### src/rtl/uart_pkg.sv
// Shared types for the configurable UART receiver: FSM state encoding,
// parity_mode encodings and the 3-sample majority vote.
package uart_pkg;

    typedef enum logic [2:0] {
        ST_IDLE   = 3'd0,
        ST_START  = 3'd1,
        ST_DATA   = 3'd2,
        ST_PARITY = 3'd3,
        ST_STOP1  = 3'd4,
        ST_STOP2  = 3'd5
    } uart_state_e;

    localparam logic [1:0] PAR_NONE    = 2'd0;
    localparam logic [1:0] PAR_EVEN    = 2'd1;
    localparam logic [1:0] PAR_ODD     = 2'd2;
    localparam logic [1:0] PAR_NONE_HI = 2'd3;

    function automatic logic maj3(input logic a, input logic b, input logic c);
        return (a & b) | (a & c) | (b & c);
    endfunction

endpackage

### src/rtl/uart_baud_tick.sv
// Oversample tick generator: one-clk tick every max(div,1) cycles,
// counter cleared by restart so the first tick lands div cycles later.
module uart_baud_tick #(
    parameter int DIV_W = 16
) (
    input  logic             clk,
    input  logic             reset,
    input  logic             restart,
    input  logic [DIV_W-1:0] div,
    output logic             tick
);

    logic [DIV_W-1:0] cnt_q;
    logic [DIV_W-1:0] cnt_d;
    logic [DIV_W-1:0] div_m1;

    // >= rather than == so a divider shrinking mid-count cannot strand the counter
    always_comb begin
        div_m1 = (div == '0) ? '0 : div - DIV_W'(1);
        tick   = (cnt_q >= div_m1);
        cnt_d  = cnt_q + DIV_W'(1);
        if (restart || tick) begin
            cnt_d = '0;
        end
    end

    always_ff @(posedge clk or negedge reset) begin
        if (!reset) begin
            cnt_q <= '0;
        end else begin
            cnt_q <= cnt_d;
        end
    end

endmodule

### src/rtl/uart_rx_cfg.sv
// Configurable UART receiver: oversampled majority-vote bit recovery,
// optional parity, 1/2 stop bits, held output word with overrun detection.
module uart_rx_cfg
    import uart_pkg::*;
#(
    parameter int DATA_BITS  = 8,
    parameter int OVERSAMPLE = 16,
    parameter int DIV_W      = 16
) (
    input  logic                 clk,
    input  logic                 reset,
    input  logic                 rx_in,
    input  logic [DIV_W-1:0]     baud_div,
    input  logic [1:0]           parity_mode,
    input  logic                 two_stop,
    output logic [DATA_BITS-1:0] rx_data,
    output logic                 rx_valid,
    input  logic                 rx_ready,
    output logic                 parity_err,
    output logic                 frame_err,
    output logic                 overrun_err,
    output logic                 busy,
    output uart_state_e          state_dbg
);

    localparam int TW = $clog2(OVERSAMPLE);
    localparam int BW = $clog2(DATA_BITS);
    localparam logic [TW-1:0] SAMP0  = TW'(OVERSAMPLE / 2 - 2);
    localparam logic [TW-1:0] SAMP1  = TW'(OVERSAMPLE / 2 - 1);
    localparam logic [TW-1:0] VOTE   = TW'(OVERSAMPLE / 2);
    localparam logic [TW-1:0] T_LAST = TW'(OVERSAMPLE - 1);
    localparam logic [BW-1:0] B_LAST = BW'(DATA_BITS - 1);

    // Reset: asserts asynchronously, releases on a clock edge
    logic [1:0] rst_sync_q;
    logic [1:0] rst_sync_d;
    logic       rst_n;

    logic rx_meta_q, rx_meta_d;
    logic rx_sync_q, rx_sync_d;
    logic rx_prev_q, rx_prev_d;

    uart_state_e          state_q, state_d;
    logic [TW-1:0]        tick_cnt_q, tick_cnt_d;
    logic [BW-1:0]        bit_cnt_q, bit_cnt_d;
    logic [1:0]           samp_q, samp_d;
    logic [DATA_BITS-1:0] shift_q, shift_d;
    logic                 par_flag_q, par_flag_d;
    logic                 frm_flag_q, frm_flag_d;
    logic                 armed_q, armed_d;
    logic                 done_q, done_d;
    logic [1:0]           par_mode_q, par_mode_d;
    logic                 two_stop_q, two_stop_d;
    logic [DIV_W-1:0]     div_q, div_d;

    logic [DATA_BITS-1:0] rx_data_q, rx_data_d;
    logic                 rx_valid_q, rx_valid_d;
    logic                 parity_err_q, parity_err_d;
    logic                 frame_err_q, frame_err_d;
    logic                 overrun_q, overrun_d;

    logic             tick;
    logic             restart;
    logic [DIV_W-1:0] tick_div;
    logic             vote_tick;
    logic             voted;
    logic             par_en;
    logic             exp_par;

    assign rst_sync_d = {rst_sync_q[0], 1'b1};
    assign rst_n      = rst_sync_q[1];

    always_ff @(posedge clk or negedge reset) begin
        if (!reset) begin
            rst_sync_q <= 2'b00;
        end else begin
            rst_sync_q <= rst_sync_d;
        end
    end

    // Live divider while idle keeps the free-running tick; latched copy once framing
    assign tick_div = (state_q == ST_IDLE) ? baud_div : div_q;

    uart_baud_tick #(
        .DIV_W(DIV_W)
    ) u_baud_tick (
        .clk    (clk),
        .reset  (rst_n),
        .restart(restart),
        .div    (tick_div),
        .tick   (tick)
    );

    assign vote_tick = tick && (tick_cnt_q == VOTE);
    assign voted     = maj3(samp_q[1], samp_q[0], rx_sync_q);
    assign par_en    = (par_mode_q == PAR_EVEN) || (par_mode_q == PAR_ODD);
    assign exp_par   = (par_mode_q == PAR_ODD) ? ~(^shift_q) : ^shift_q;

    always_comb begin
        rx_meta_d    = rx_in;
        rx_sync_d    = rx_meta_q;
        rx_prev_d    = rx_sync_q;
        state_d      = state_q;
        tick_cnt_d   = tick_cnt_q;
        bit_cnt_d    = bit_cnt_q;
        samp_d       = samp_q;
        shift_d      = shift_q;
        par_flag_d   = par_flag_q;
        frm_flag_d   = frm_flag_q;
        armed_d      = armed_q;
        done_d       = 1'b0;
        par_mode_d   = par_mode_q;
        two_stop_d   = two_stop_q;
        div_d        = div_q;
        restart      = 1'b0;
        rx_data_d    = rx_data_q;
        rx_valid_d   = rx_valid_q;
        parity_err_d = parity_err_q;
        frame_err_d  = frame_err_q;
        overrun_d    = 1'b0;

        // Tick counter runs through bit boundaries; states advance at the vote tick
        if (tick && (state_q != ST_IDLE)) begin
            tick_cnt_d = (tick_cnt_q == T_LAST) ? '0 : tick_cnt_q + TW'(1);
            if ((tick_cnt_q == SAMP0) || (tick_cnt_q == SAMP1)) begin
                samp_d = {samp_q[0], rx_sync_q};
            end
        end

        case (state_q)
            ST_IDLE: begin
                // After reset or a low stop bit, need a high line at a tick before arming
                if (!armed_q) begin
                    if (tick && rx_sync_q) begin
                        armed_d = 1'b1;
                    end
                end else if (rx_prev_q && !rx_sync_q) begin
                    state_d    = ST_START;
                    restart    = 1'b1;
                    tick_cnt_d = '0;
                    bit_cnt_d  = '0;
                    shift_d    = '0;
                    par_flag_d = 1'b0;
                    frm_flag_d = 1'b0;
                    par_mode_d = parity_mode;
                    two_stop_d = two_stop;
                    div_d      = baud_div;
                end
            end
            ST_START: begin
                if (vote_tick) begin
                    state_d = voted ? ST_IDLE : ST_DATA;
                end
            end
            ST_DATA: begin
                if (vote_tick) begin
                    shift_d = {voted, shift_q[DATA_BITS-1:1]};
                    if (bit_cnt_q == B_LAST) begin
                        state_d = par_en ? ST_PARITY : ST_STOP1;
                    end else begin
                        bit_cnt_d = bit_cnt_q + BW'(1);
                    end
                end
            end
            ST_PARITY: begin
                if (vote_tick) begin
                    if (voted != exp_par) begin
                        par_flag_d = 1'b1;
                    end
                    state_d = ST_STOP1;
                end
            end
            ST_STOP1, ST_STOP2: begin
                if (vote_tick) begin
                    if (!voted) begin
                        frm_flag_d = 1'b1;
                    end
                    if ((state_q == ST_STOP1) && two_stop_q) begin
                        state_d = ST_STOP2;
                    end else begin
                        state_d = ST_IDLE;
                        done_d  = 1'b1;
                        if (!voted) begin
                            armed_d = 1'b0;
                        end
                    end
                end
            end
            default: begin
                state_d = ST_IDLE;
            end
        endcase

        // Output holding register: a completion against an unaccepted word is dropped
        if (done_q) begin
            if (rx_valid_q && !rx_ready) begin
                overrun_d = 1'b1;
            end else begin
                rx_data_d    = shift_q;
                parity_err_d = par_flag_q;
                frame_err_d  = frm_flag_q;
                rx_valid_d   = 1'b1;
            end
        end else if (rx_valid_q && rx_ready) begin
            rx_valid_d = 1'b0;
        end
    end

    always_ff @(posedge clk or negedge rst_n) begin
        if (!rst_n) begin
            rx_meta_q    <= 1'b1;
            rx_sync_q    <= 1'b1;
            rx_prev_q    <= 1'b1;
            state_q      <= ST_IDLE;
            tick_cnt_q   <= '0;
            bit_cnt_q    <= '0;
            samp_q       <= 2'b11;
            shift_q      <= '0;
            par_flag_q   <= 1'b0;
            frm_flag_q   <= 1'b0;
            armed_q      <= 1'b0;
            done_q       <= 1'b0;
            par_mode_q   <= PAR_NONE;
            two_stop_q   <= 1'b0;
            div_q        <= '0;
            rx_data_q    <= '0;
            rx_valid_q   <= 1'b0;
            parity_err_q <= 1'b0;
            frame_err_q  <= 1'b0;
            overrun_q    <= 1'b0;
        end else begin
            rx_meta_q    <= rx_meta_d;
            rx_sync_q    <= rx_sync_d;
            rx_prev_q    <= rx_prev_d;
            state_q      <= state_d;
            tick_cnt_q   <= tick_cnt_d;
            bit_cnt_q    <= bit_cnt_d;
            samp_q       <= samp_d;
            shift_q      <= shift_d;
            par_flag_q   <= par_flag_d;
            frm_flag_q   <= frm_flag_d;
            armed_q      <= armed_d;
            done_q       <= done_d;
            par_mode_q   <= par_mode_d;
            two_stop_q   <= two_stop_d;
            div_q        <= div_d;
            rx_data_q    <= rx_data_d;
            rx_valid_q   <= rx_valid_d;
            parity_err_q <= parity_err_d;
            frame_err_q  <= frame_err_d;
            overrun_q    <= overrun_d;
        end
    end

    assign rx_data     = rx_data_q;
    assign rx_valid    = rx_valid_q;
    assign parity_err  = parity_err_q;
    assign frame_err   = frame_err_q;
    assign overrun_err = overrun_q;
    assign busy        = (state_q != ST_IDLE);
    assign state_dbg   = state_q;

endmodule
### config.mk
export PLATFORM = ihp-sg13g2
export DESIGN_NAME = uart_rx_cfg
export DESIGN_NICKNAME = d
export VERILOG_FILES = /design/src/rtl/uart_pkg.sv /design/src/rtl/uart_baud_tick.sv /design/src/rtl/uart_rx_cfg.sv
export SDC_FILE = /design/constraint.sdc
export NUM_CORES = 1
export LEC_CHECK = 0
export BUFFER_PORTS_ARGS = -buffer_cell sg13g2_buf_2
export CAP_MARGIN = 40
export CORE_UTILIZATION = 30
export DETAILED_ROUTE_END_ITERATION = 10
export GPL_TIMING_DRIVEN = 0
export SYNTH_ARGS = -nofsm -noshare
export SYNTH_HDL_FRONTEND = slang
export SYNTH_SLANG_ARGS = --single-unit
### constraint.sdc
create_clock -name clk -period 2.5 [get_ports clk]
set_input_delay 0.125 -clock clk [delete_from_list [all_inputs] [get_ports clk]]
set_output_delay 0.125 -clock clk [all_outputs]
set_load 0.01 [all_outputs]
-- Word-level counts from Yosys, hierarchy flattened
Cells that the tools add are included.
- equal/unequal tests: 25
- shifts and indexed selects: 0
- multiply operators: 0
- order comparisons: 1
- divide/modulo/power cells: 0
- bitwise logic cells: 7
- reduce and logical (&&, ||, !) cells: 31
- muxes and demuxes: 54
- add/sub/neg operators: 4
- operators with widths (kind ; count):
    16-bit 2-to-1 mux ; 3
    3-bit 2-to-1 mux ; 13
    8-bit 2-to-1 mux ; 3
    1-bit 2-to-1 mux ; 23
    2-bit inequality test, second input constant ; 11
    4-bit 2-to-1 mux ; 5
    16-bit by 1-bit adder with 16-bit output, second input constant ; 1
    16-bit >= comparator ; 1
    16-bit zero test ; 1
    8-bit case mux with 2 select lines ; 1
    16-bit by 1-bit subtractor with 16-bit output, second input constant ; 1
    3-bit case mux with 5 select lines ; 1
    5-bit AND reduction ; 3
    3-bit equality test, second input constant ; 3
    4-bit by 3-bit equality test with 1-bit output, second input constant ; 2
    4-bit equality test, second input constant ; 2
    4-bit AND reduction ; 2
    2-bit nonzero test ; 4
    8-bit XOR reduction ; 1
    1-bit logical AND ; 7
    7-bit AND reduction ; 1
    3-bit by 2-bit equality test with 1-bit output, second input constant ; 2
    1-bit case mux with 2 select lines ; 3
    3-bit case mux with 2 select lines ; 1
    18 further kinds ; 27
- bits in read-only memories: 0
- latch bits: 0
- register bits after elaboration: 76
- memories kept: 0
- RAM bits: 0
- bits of input ports: 23

-- Depth between registers and ports, before layout
Gate-level depths: netlist (run 1).
- depth after elaboration: 10
- gate-level depth with buffers: 16

-- Modules after synthesis
From an unflattened synthesis (run 1), not the netlist that was laid out.
- cells, all modules: 462
- area total of the unflattened synthesis: 8003.2 sq um
- by module, submodules not included (module ; sequential area each (sq um) ; area each (sq um) ; times used ; cells each):
    uart_rx_cfg ; 2939.3 ; 5022.2 ; 1 ; 240
    uart_baud_tick ; 783.8 ; 2980.9 ; 1 ; 222

-- Worst setup path before layout (run 1)
OpenSTA, ideal clock, no wires.
- kind: register to register
- from: reg div_q[1]
- to: reg bit_cnt_q[1]
- buffers on the path: 4
- setup slack: 0.436 ns
- stages on the path, launching flop included: 15
- arrival time: 1.947 ns
- setup time: 0.118 ns
- path through: dfrbpq_1 > buf_8 > nor4_2 > nand4_1 > a221oi_1 > buf_4 > nand2_1 > a21oi_1 > mux2_1 > a22oi_1 > buf_2 > and3_1 > buf_8 > nand4_1 > mux2_1
- word-level cells in the longest chain between the ends: 7
- elaborated cells between the ends (all ways): 8
- those cells by class: add/sub (1); order compare (1); eq/ne (1); mux (2); reduce/logical (3)
- ends and longest elaborated chain (item ; RTL line ; RTL):
    start, declared ; uart_rx_cfg.sv:54 ; logic [DIV_W-1:0] div_q, div_d;
    start signal, assigned ; uart_rx_cfg.sv:246 ; div_q <= div_d;
    16-bit 2-to-1 mux * ; uart_rx_cfg.sv:82 ; assign tick_div = (state_q == ST_IDLE) ? baud_div : div_q;
    16-bit by 1-bit subtractor with 16-bit output or 16-bit zero test (tied branches) ; uart_baud_tick.sv:19 ; div_m1 = (div == '0) ? '0 : div - DIV_W'(1);
    16-bit 2-to-1 mux * ; uart_baud_tick.sv:19 ;
    16-bit >= comparator * ; uart_baud_tick.sv:20 ; tick = (cnt_q >= div_m1);
    1-bit logical AND * ; uart_rx_cfg.sv:94 ; assign vote_tick = tick && (tick_cnt_q == VOTE);
    2-bit inequality test (no source line) * ; - ;
    5-bit AND reduction (no source line) * ; - ;
    end signal, assigned ; uart_rx_cfg.sv:237 ; bit_cnt_q <= bit_cnt_d;
    end, declared ; uart_rx_cfg.sv:45 ; logic [BW-1:0] bit_cnt_q, bit_cnt_d;
Mark *: on every way between the ends. The rest lies on a longest branch, timed or not.
A chain may end at the register's enable or synchronous reset.

-- Final worst setup path (run 1)
Ends and elaborated chain as after synthesis.

==> results.cfg, run 1 <==
[grt]
antenna_found_initial = 0
grt_max_degree = 17
grt-ovfl-total = 0
grt_usage_pct = 5.490
grt_pass1_vias = 3771
grt_pass1_wl_um = 25100

[cts]
cts_tree = built
htree_levels = 4
path_clk_slew_ns = 0.03
clockRootBuffer = buf_8
numCtsBuffers = 17
cts.sinks = 76
cts_buffer_depth = 2
clkLatencyLatePin_ns = 0.29

[yosys]
avgSynthCellArea_um2 = 17.18
synth_xor_area_share_pct = 5.236
ys_seq_area_share_pct = 44.77
synth_simple_gate_area_share_pct = 19.07
synth_comb_area_leader = simple AND/OR/NAND/NOR gates
synth-seq-cells = 76
synth_cell_type_count = 38
synth_area_um2 = 8317
ys_top_cells_by_area = dfrbpq_1 45%, mux2_1 9.8%, xnor2_1 4.5%
synth_top_area_share_pct = 44.77
syn-num-nets = 507
synth_warnings = 1
muxShareOfSynthArea_pct = 11.74
syn_inst = 484
synth_compound_area_share_pct = 11.08
synth_top_area_cell = dfrbpq_1

[run_status]
outcome = complete, but fails checks
violations = fanout limit

[drt]
viasPerCell = 6.450
drcViolationCount = 0
drt_wl_total_um = 16640
drtIter0Drc = 212
vias = 3870
first_pass_iters = 4
antenna_left = 0
routedWlPerCell_um = 27.74

[place]
port_buffers = 34
place_congestion = 0.4366
hpwlAfterDp_um = 12400
placed_cell_area_um2 = 8829

[power_and_ir_drop]
clkPwrFrac_pct = 44.0
power.leakage_nw = 1126
p_seq_share_pct = 52.7
p_sw_uw = 474.2
ir_drop_mv = 4.507
p_sw_share_pct = 15.23
internal-power_mw = 2.638
power_frac_comb_pct = 3.3
power_density_nw_per_um2 = 307.6

[timing]
finalCritPeriodShare_pct = 94.13
drv_slew = 0
fin_crit_ns = 2.353
slew_headroom_pct = 85.10
finalClockSkew_ns = 0.01312
setup_violations = 0
final_hold_viol_count = 0
drv_fanout = 1
rsz0062_at_grt = true
tightest_slew_ns = 0.3735
max_freq_mhz = 425.0

[layout]
drive_gt1_share_pct = 20.00
n_antenna_cell = 0
final_net_count = 621
final_cell_area_um2 = 10120
post-route-util_pct = 37.49
final_cell_mix = 73 x dfrbpq_1, 60 x buf_1, 45 x mux2_1
mostFrequentLayoutCell = dfrbpq_1
syn2layout_area_growth_pct = 21.68

[critical_path]
setup.worst_path.start_class = flip-flop
cp.arrival_ns = 2.53
cp.required_ns = 2.68
crit_fanout = 8
cp-end-kind = flip-flop
path_class = reg -> reg

[die]
tap_cells = 0
die_y_um = 201.5
fp.coreArea_um2 = 26990
die-area_um2 = 40600
fp.dieW_um = 201.5
ios = 39
start_util_pct = 30.81
placementRows = 43

[worst_hold_path]
hold_path_class = in -> reg

[run]
timing.max_cap.violations = 0
-- critical path, cell delays in order, from the launching register on --
cell      delay, ns
dfrbpq_1       0.18
buf_8          0.07
nor4_2         0.20
nand4_1        0.18
a221oi_1       0.21
buf_4          0.16
buf_16         0.08
xnor2_1        0.07
o21ai_1        0.14
a221oi_1       0.10
a22oi_1        0.16
buf_2          0.14
and3_1         0.13
buf_8          0.08
buf_16         0.07
nand4_1        0.11
mux2_1         0.16
-- final cells by class --
cell class / instances / area (µm²)
Sequential cell: 76 / 3729
Tie cell: 1 / 7.258
Clock inverter: 4 / 21.77
Clock buffer: 17 / 749.3
Fill cell: 1691 / 16870
Timing Repair Buffer: 98 / 987.0
Buffer: 30 / 457.2
Inverter: 30 / 177.8
Multi-Input combinational cell: 344 / 3992
-- Yosys cell counts, drive strengths merged --
library cell	instances
nor2	40
xor2	4
inv	30
or2	6
a221oi	13
nand2b	6
nand4	11
nor3	14
xnor2	26
or4	3
and2	24
o21ai	32
mux2	53
nand3	14
nor4	9
a21o	7
or3	6
and3	2
a21oi	27
nor2b	5
a22oi	10
and4	1
dfrbpq	76
nand2	27
tiehi	1
buf	33
nand3b	4
-- power groups by stage --
stage / combinational [mW] / clock (mW) / sequential, mW
after floorplan: 0.0554 / 0 / 1.66
after CTS: 0.102 / 1.39 / 1.64
after global routing: 0.113 / 1.44 / 1.64
final: 0.104 / 1.37 / 1.64
after global placement: 0.0761 / 0 / 1.67
after detailed placement: 0.0990 / 0 / 1.65
-- sequential cells by signal, summed over array words and instances (netlist names), 2 cells and up --
name	cells
bit_cnt_q	3
div_q	16
par_mode_q	2
rst_sync_q	2
rx_data	8
samp_q	2
shift_q	8
state_dbg	3
tick_cnt_q	4
u_baud_tick.cnt_q	16
-- path summary, 6_finish.rpt --
path	from	end	slack (ns)	depth (start not counted)
worst max-delay path	div_q[1]$_DFFE_PN0P_	bit_cnt_q[1]$_DFFE_PN0P_	0.15	16
worst min-delay path	baud_div[13]	div_q[13]$_DFFE_PN0P_	0.02	3
worst max register to register	div_q[1]$_DFFE_PN0P_	bit_cnt_q[1]$_DFFE_PN0P_	0.15	16
worst min register to register	rx_meta_q$_DFF_PN1_	rx_prev_d$_DFF_PN1_	0.19	0
max in group asynchronous	rst_sync_q[1]$_DFF_PN0_	shift_q[4]$_DFFE_PN0P_	1.51	3
min in group asynchronous	reset	rst_sync_q[0]$_DFF_PN0_	0.37	2
-- metrics by stage --
stage | setup TNS [ns] | setup WS (ns) | std cells | hold slack [ns] | power [mW]
floorplan | 0 | 0.4356 | 484 | 0.1758 | 1.719
global placement | 0 | 0.07125 | 518 | 0.1864 | 1.748
detailed placement | -11.58 | -0.5198 | 546 | 0.1865 | 1.752
CTS | 0 | 0.008774 | 577 | 0.001341 | 3.129
global route | -0.6845 | -0.04308 | 600 | 0.003566 | 3.197
finish | 0 | 0.1468 | 600 | 0.01608 | 3.113
-- layer usage --
| layer | global-route usage [%] | up-vias | wire length [µm] |
|---|---|---|---|
| Metal5 | 0 | - | 0 |
| Metal4 | 0 | 0 | 796 |
| Metal3 | 7.365 | 130 | 6213 |
| Metal2 | 15.48 | 1762 | 9631 |
| Metal1 | - | 1978 | - |
-- what timing repair did --
item	in CTS	in global routing
gates resized for setup	22	30
hold buffers	2	0
endpoints found under the setup margin	40	37
pin swaps	8	19
hold endpoints to repair	3	0
setup buffers	10	25
-- logic make-up (layout without fill, tap and decap cells) --
| family | count (synthesis) | count (layout) |
|---|---|---|
| and+or+nand+nor | 172 | 172 |
| other | 1 | 1 |
| muxes | 53 | 53 |
| DFF | 76 | 76 |
| AOI/OAI and AO/OA | 89 | 89 |
| xor gates and xnor gates | 30 | 30 |
| buffers and inverters | 63 | 179 |
No activity file was read; power rests on OpenSTA's default activity.
==> run 2: changes to the inputs <==
--- a/config.mk
+++ b/config.mk
@@ -5,6 +5,7 @@
 export SDC_FILE = /design/constraint.sdc
 export NUM_CORES = 1
 export LEC_CHECK = 0
+export ABC_AREA = 1
 export BUFFER_PORTS_ARGS = -buffer_cell sg13g2_buf_2
 export CAP_MARGIN = 40
 export CORE_UTILIZATION = 30
==> constraint.sdc (replaced) <==
create_clock -name clk -period 2.5 [get_ports clk]
set_input_delay 0.125 -clock clk [delete_from_list [all_inputs] [get_ports clk]]
set_output_delay 0.125 -clock clk [all_outputs]
set_load 0.1 [all_outputs]
==> results.cfg, run 2 <==
[yosys]
synth_top_area_share_pct = 51.15
syn_inst = 493
ys_top_cells_by_count = 105 x nand2_1, 76 x dfrbpq_1, 62 x inv_1
ys_seq_area_share_pct = 51.15
synthFlopType = dfrbpq_1
synth_top_area_cell = dfrbpq_1
synth_warnings = 1
synth-seq-cells = 76
ys_top_cells_by_area = dfrbpq_1 51%, nand2_1 10%, o21ai_1 5.4%
avgSynthCellArea_um2 = 14.77
syn-num-nets = 516
synth_area_um2 = 7279
synth_cell_type_count = 30
synth_most_common_cell = nand2_1

[timing]
fin_setup_tns_ns = -1.504
tightest_slew_ns = 0.2871
finalCritPeriodShare_pct = 104.9
drv_fanout = 1
setup_ws_ns = -0.1216
final_hold_viol_count = 0
slew_headroom_pct = 88.55
drv_slew = 0
setup_violations = 20
max_freq_mhz = 381.4
rsz0062_at_grt = true
finalClockSkew_ns = 0.004341
fin_crit_ns = 2.622

[die]
tap_cells = 0
fp.coreArea_um2 = 23440
placementRows = 40
ios = 39
start_util_pct = 31.05
fp.dieW_um = 190.8
die-area_um2 = 36390
die_y_um = 190.8

[grt]
antenna_found_initial = 0
grt_pass1_vias = 3622
grt_pass1_wl_um = 22520
grt_max_degree = 17
grt_usage_pct = 5.462
grt-ovfl-total = 0

[critical_path]
setup.worst_path.start_class = flip-flop
cp.required_ns = 2.68
cpMostUsedCell = nand2_1
path_class = reg -> reg
crit_fanout = 5
crit_path_max_incr_delay_ns = 0.18
critPathSlowestCell = dfrbpq_2
path_buf_inv = 8
cp.arrival_ns = 2.80
cp-end-kind = flip-flop
critPathTopFamily = simple AND/OR/NAND/NOR gates

[drt]
antenna_left = 0
wl_metal3_um = 5748
drcViolationCount = 0
vias = 3579
routedWlPerCell_um = 22.67
wl_metal2_um = 7697
drtIter0Drc = 171
drt_wl_total_um = 14060
dr_wl_metal4_um = 568
first_pass_iters = 4
viasPerCell = 5.773

[cts]
clockRootBuffer = buf_8
cts_tree = built
numCtsBuffers = 17
cts.sinks = 76
clkLatencyLatePin_ns = 0.30
cts_buffer_depth = 2
path_clk_slew_ns = 0.03
htree_levels = 4

[power_and_ir_drop]
power_density_nw_per_um2 = 354.6
power_mw = 3.312
ir_drop_mv = 4.623
power.leakage_nw = 944.2

[layout]
syn2layout_area_growth_pct = 28.32
final_net_count = 641
drive_gt1_share_pct = 21.45
mostFrequentLayoutCell = nand2_1
final_cell_mix = 95 x nand2_1, 73 x dfrbpq_1, 64 x inv_1
n_antenna_cell = 0
nFillCells = 1453
post-route-util_pct = 39.85
reg_top3 = div_q x16, u_baud_tick.cnt_q x16
finalNonFillerCells = 620

[place]
post-place-ws_ns = -0.8329
dp.cells = 555
port_buffers = 38
hpwlAfterDp_um = 10200
place_congestion = 0.4722

[run_status]
violations = fanout limit, setup timing
outcome = complete, but fails checks

[worst_hold_path]
hold_path_class = in -> reg

[run]
timing.max_cap.violations = 0
[run 2: worst paths after layout]
| check | start | endpoint | slack [ns] | cells after the start |
|---|---|---|---|---|
| worst min-delay path | two_stop | two_stop_q$_DFFE_PN0P_ | 0.02 | 2 |
| min in group asynchronous | reset | rst_sync_q[0]$_DFF_PN0_ | 0.36 | 2 |
| worst max register to register | state_dbg[0]$_DFFE_PN0P_ | bit_cnt_q[0]$_DFFE_PN0P_ | -0.12 | 32 |
| worst max-delay path | state_dbg[0]$_DFFE_PN0P_ | bit_cnt_q[0]$_DFFE_PN0P_ | -0.12 | 32 |
| worst min register to register | rst_sync_q[0]$_DFF_PN0_ | rst_sync_q[1]$_DFF_PN0_ | 0.19 | 0 |
| max in group asynchronous | rst_sync_q[1]$_DFF_PN0_ | u_baud_tick.cnt_q[0]$_DFF_PN0_ | 1.08 | 4 |
[run 2: logic make-up after synthesis]
logic type             after synthesis  share of synthesized area, %
AO/OA/AOI/OAI                       70                         8.922
XOR/XNOR                            18                         3.589
buffers and inverters               77                         6.530
flip-flops                          76                         51.15
multiplexers                        11                         2.742
other                                1                       0.09970
AND/OR/NAND/NOR                    240                         26.97
[run 2: layout make-up]
class	count	area [µm²]	share of cell area [%]
Clock buffer	17	749.3	8.023
Inverter	63	352.0	3.768
Sequential cell	76	3729	39.92
Tie cell	1	7.258	0.07770
Multi-Input combinational cell	339	3239	34.67
Buffer	14	174.2	1.865
Clock inverter	4	21.77	0.2331
Timing Repair Buffer	106	1069	11.44
[run 2: what timing repair did]
item                                    CTS  global route
hold buffers                              5             1
endpoints found under the setup margin   40            40
setup buffers                            30             9
hold endpoints to repair                  6             1
pin swaps                                18            14
gates resized for setup                  25            25
cloned                                    0             0
[run 2: per-stage QoR]
step                hold slack [ns]  area [µm²]
floorplan                    0.1758        7383
global placement             0.1841        7728
detailed placement           0.1842        7902
CTS                       0.0006179        9099
global route               0.001691        9341
finish                      0.02167        9341
[run 2: metal layers]
metal,global-route usage [%],vias to the layer above,share of wire (%)
Metal5,0,-,0.31
Metal4,0.06125,6,4.0
Metal3,8.388,93,41
Metal2,14.00,1601,55
Metal1,-,1879,-
[run 2: power by group]
| part | internal [mW] | switching (mW) |
|---|---|---|
| clock network | 0.961 | 0.410 |
| registers | 1.71 | 0.0289 |
| logic | 0.0868 | 0.111 |
| total | 2.76 | 0.550 |
==> run 3: changes to the inputs <==
--- a/config.mk
+++ b/config.mk
@@ -10,7 +10,7 @@
 export CAP_MARGIN = 40
 export CORE_UTILIZATION = 30
 export DETAILED_ROUTE_END_ITERATION = 10
-export GPL_TIMING_DRIVEN = 0
+export SKIP_LAST_GASP = 1
 export SYNTH_ARGS = -nofsm -noshare
 export SYNTH_HDL_FRONTEND = slang
 export SYNTH_SLANG_ARGS = --single-unit
==> results.cfg, run 3 (synthesized netlist as in run 2, its figures left out) <==
[cts]
cts.sinks = 76
clockRootBuffer = buf_8
cts_tree = built
clkLatencyLatePin_ns = 0.30
cts_buffer_depth = 2
path_clk_slew_ns = 0.03
htree_levels = 4
numCtsBuffers = 17

[critical_path]
r2r_slack_ns = -0.01
reg2reg_from = state_dbg[2]$_DFFE_PN0P_
path_buf_inv = 4
setup.worst_path.start_class = flip-flop
path_class = reg -> reg
cp-end-kind = flip-flop
endpoint = state_dbg[1]$_DFFE_PN0P_
r2r-end = state_dbg[1]$_DFFE_PN0P_
critPathSlowestCell = nand4_1
critPathTopFamily = simple AND/OR/NAND/NOR gates
rr_worst_depth = 25
crit_fanout = 8
cp.required_ns = 2.68
cpMostUsedCell = nand2_2
crit_path_start = state_dbg[2]$_DFFE_PN0P_
cp.arrival_ns = 2.69
crit_path_max_incr_delay_ns = 0.20
critical_path_cell_count = 25

[worst_hold_path]
hold_path_class = in -> reg

[layout]
nFillCells = 1480
n_antenna_cell = 0
drive_gt1_share_pct = 21.10
final_cell_area_um2 = 9045
final_cell_mix = 88 x nand2_1, 75 x dfrbpq_1, 64 x inv_1
final_net_count = 623
syn2layout_area_growth_pct = 24.25
finalNonFillerCells = 602
reg_top3 = div_q x16, u_baud_tick.cnt_q x16
mostFrequentLayoutCell = nand2_1

[drt]
wl_metal3_um = 5256
drcViolationCount = 0
top_layer_used = Metal4
antenna_left = 0
vias = 3428
dr_wl_metal4_um = 470
drt_wl_total_um = 12800
first_pass_iters = 4
drtIter0Drc = 131
wl_metal2_um = 7071
routedWlPerCell_um = 21.26
viasPerCell = 5.694

[place]
hpwlAfterDp_um = 9751
dp.cells = 560
placed_cell_area_um2 = 7920
place_congestion = 0.4739
post-place-ws_ns = -0.007528
port_buffers = 38

[timing]
max_freq_mhz = 397.7
tightest_slew_ns = 0.2667
drv_slew = 0
fin_crit_ns = 2.514
finalCritPeriodShare_pct = 100.6
slew_headroom_pct = 89.36
final_hold_viol_count = 0
holdWs_ns = 0.02234
setup_violations = 4
drv_fanout = 1
setup_ws_ns = -0.01433
finalClockSkew_ns = 0.004399
rsz0062_at_grt = true

[grt]
grt-ovfl-total = 0
grt_pass1_vias = 3348
antenna_found_initial = 0
grt_pass1_wl_um = 20020
grt_usage_pct = 4.803
grt_max_degree = 17

[die]
die-area_um2 = 36390
die_y_um = 190.8
fp.dieW_um = 190.8
tap_cells = 0
fp.coreArea_um2 = 23440
ios = 39
placementRows = 40
start_util_pct = 31.05

[power_and_ir_drop]
power.leakage_nw = 954.3
power_mw = 3.283
ir_drop_mv = 8.993
power_density_nw_per_um2 = 363.0

[run]
timing.max_cap.violations = 0

[run_status]
violations = fanout limit, setup timing
outcome = complete, but fails checks
==> run 3: power breakdown <==
group          switching, mW  total, mW  internal [mW]
clock network          0.402       1.36          0.961
registers             0.0304       1.74           1.71
logic                 0.0958      0.175         0.0789
==> run 3: repair_timing <==
action / CTS / global route
hold endpoints to repair: 4 / 0
setup endpoints to repair: 3 / 24
pin swaps: 0 / 22
hold buffers: 3 / 0
gates cloned: 0 / 0
gates resized for setup: 2 / 35
setup buffers: 0 / 18
==> run 3: area by class of cell <==
class	count	area, µm²	area share, %
Sequential cell	76	3725	41.18
Multi-Input combinational cell	339	3242	35.85
Timing Repair Buffer	102	947.1	10.47
Clock buffer	17	749.3	8.285
Inverter	63	352.0	3.892
Clock inverter	4	21.77	0.2407
Tie cell	1	7.258	0.08024
==> run 3: routing by layer <==
| layer | vias up | global-route usage (%) |
|---|---|---|
| Metal5 | - | 0 |
| Metal1 | 1843 | - |
| Metal4 | 0 | 0.2328 |
| Metal2 | 1502 | 12.25 |
| Metal3 | 83 | 7.284 |
==> run 3: worst min-delay path by stage <==
stage	start	end	slack, ns	depth (start not counted)
2_1_floorplan	rx_in	rx_meta_q$_DFF_PN1_	0.18	1
3_3_place_gp	rst_sync_q[0]$_DFF_PN0_	rst_sync_q[1]$_DFF_PN0_	0.19	0
3_5_place_dp	rst_sync_q[0]$_DFF_PN0_	rst_sync_q[1]$_DFF_PN0_	0.18	0
4_1_cts	two_stop	two_stop_q$_DFFE_PN0P_	0.006	2
5_1_grt	parity_mode[1]	par_mode_q[1]$_DFFE_PN0P_	0.006	2
6_report	parity_mode[1]	par_mode_q[1]$_DFFE_PN0P_	0.02	2
==> run 3: through the flow <==
stage                     util, %   TNS (ns)
final                       38.58   -0.03498
after CTS                   37.31          0
after floorplan                 -     -3.477
after global routing        38.58     -5.307
after global placement      33.78          0
after detailed placement    33.78  -0.009856
==> run 3: worst register-to-register path: cells and delay by family (launching register included) <==
kind / cells / stage delay [ns]
DFF: 1 / 0.18
AOI/OAI and AO/OA: 1 / 0.13
buffers and inverters: 4 / 0.42
and+or+nand+nor: 20 / 1.68
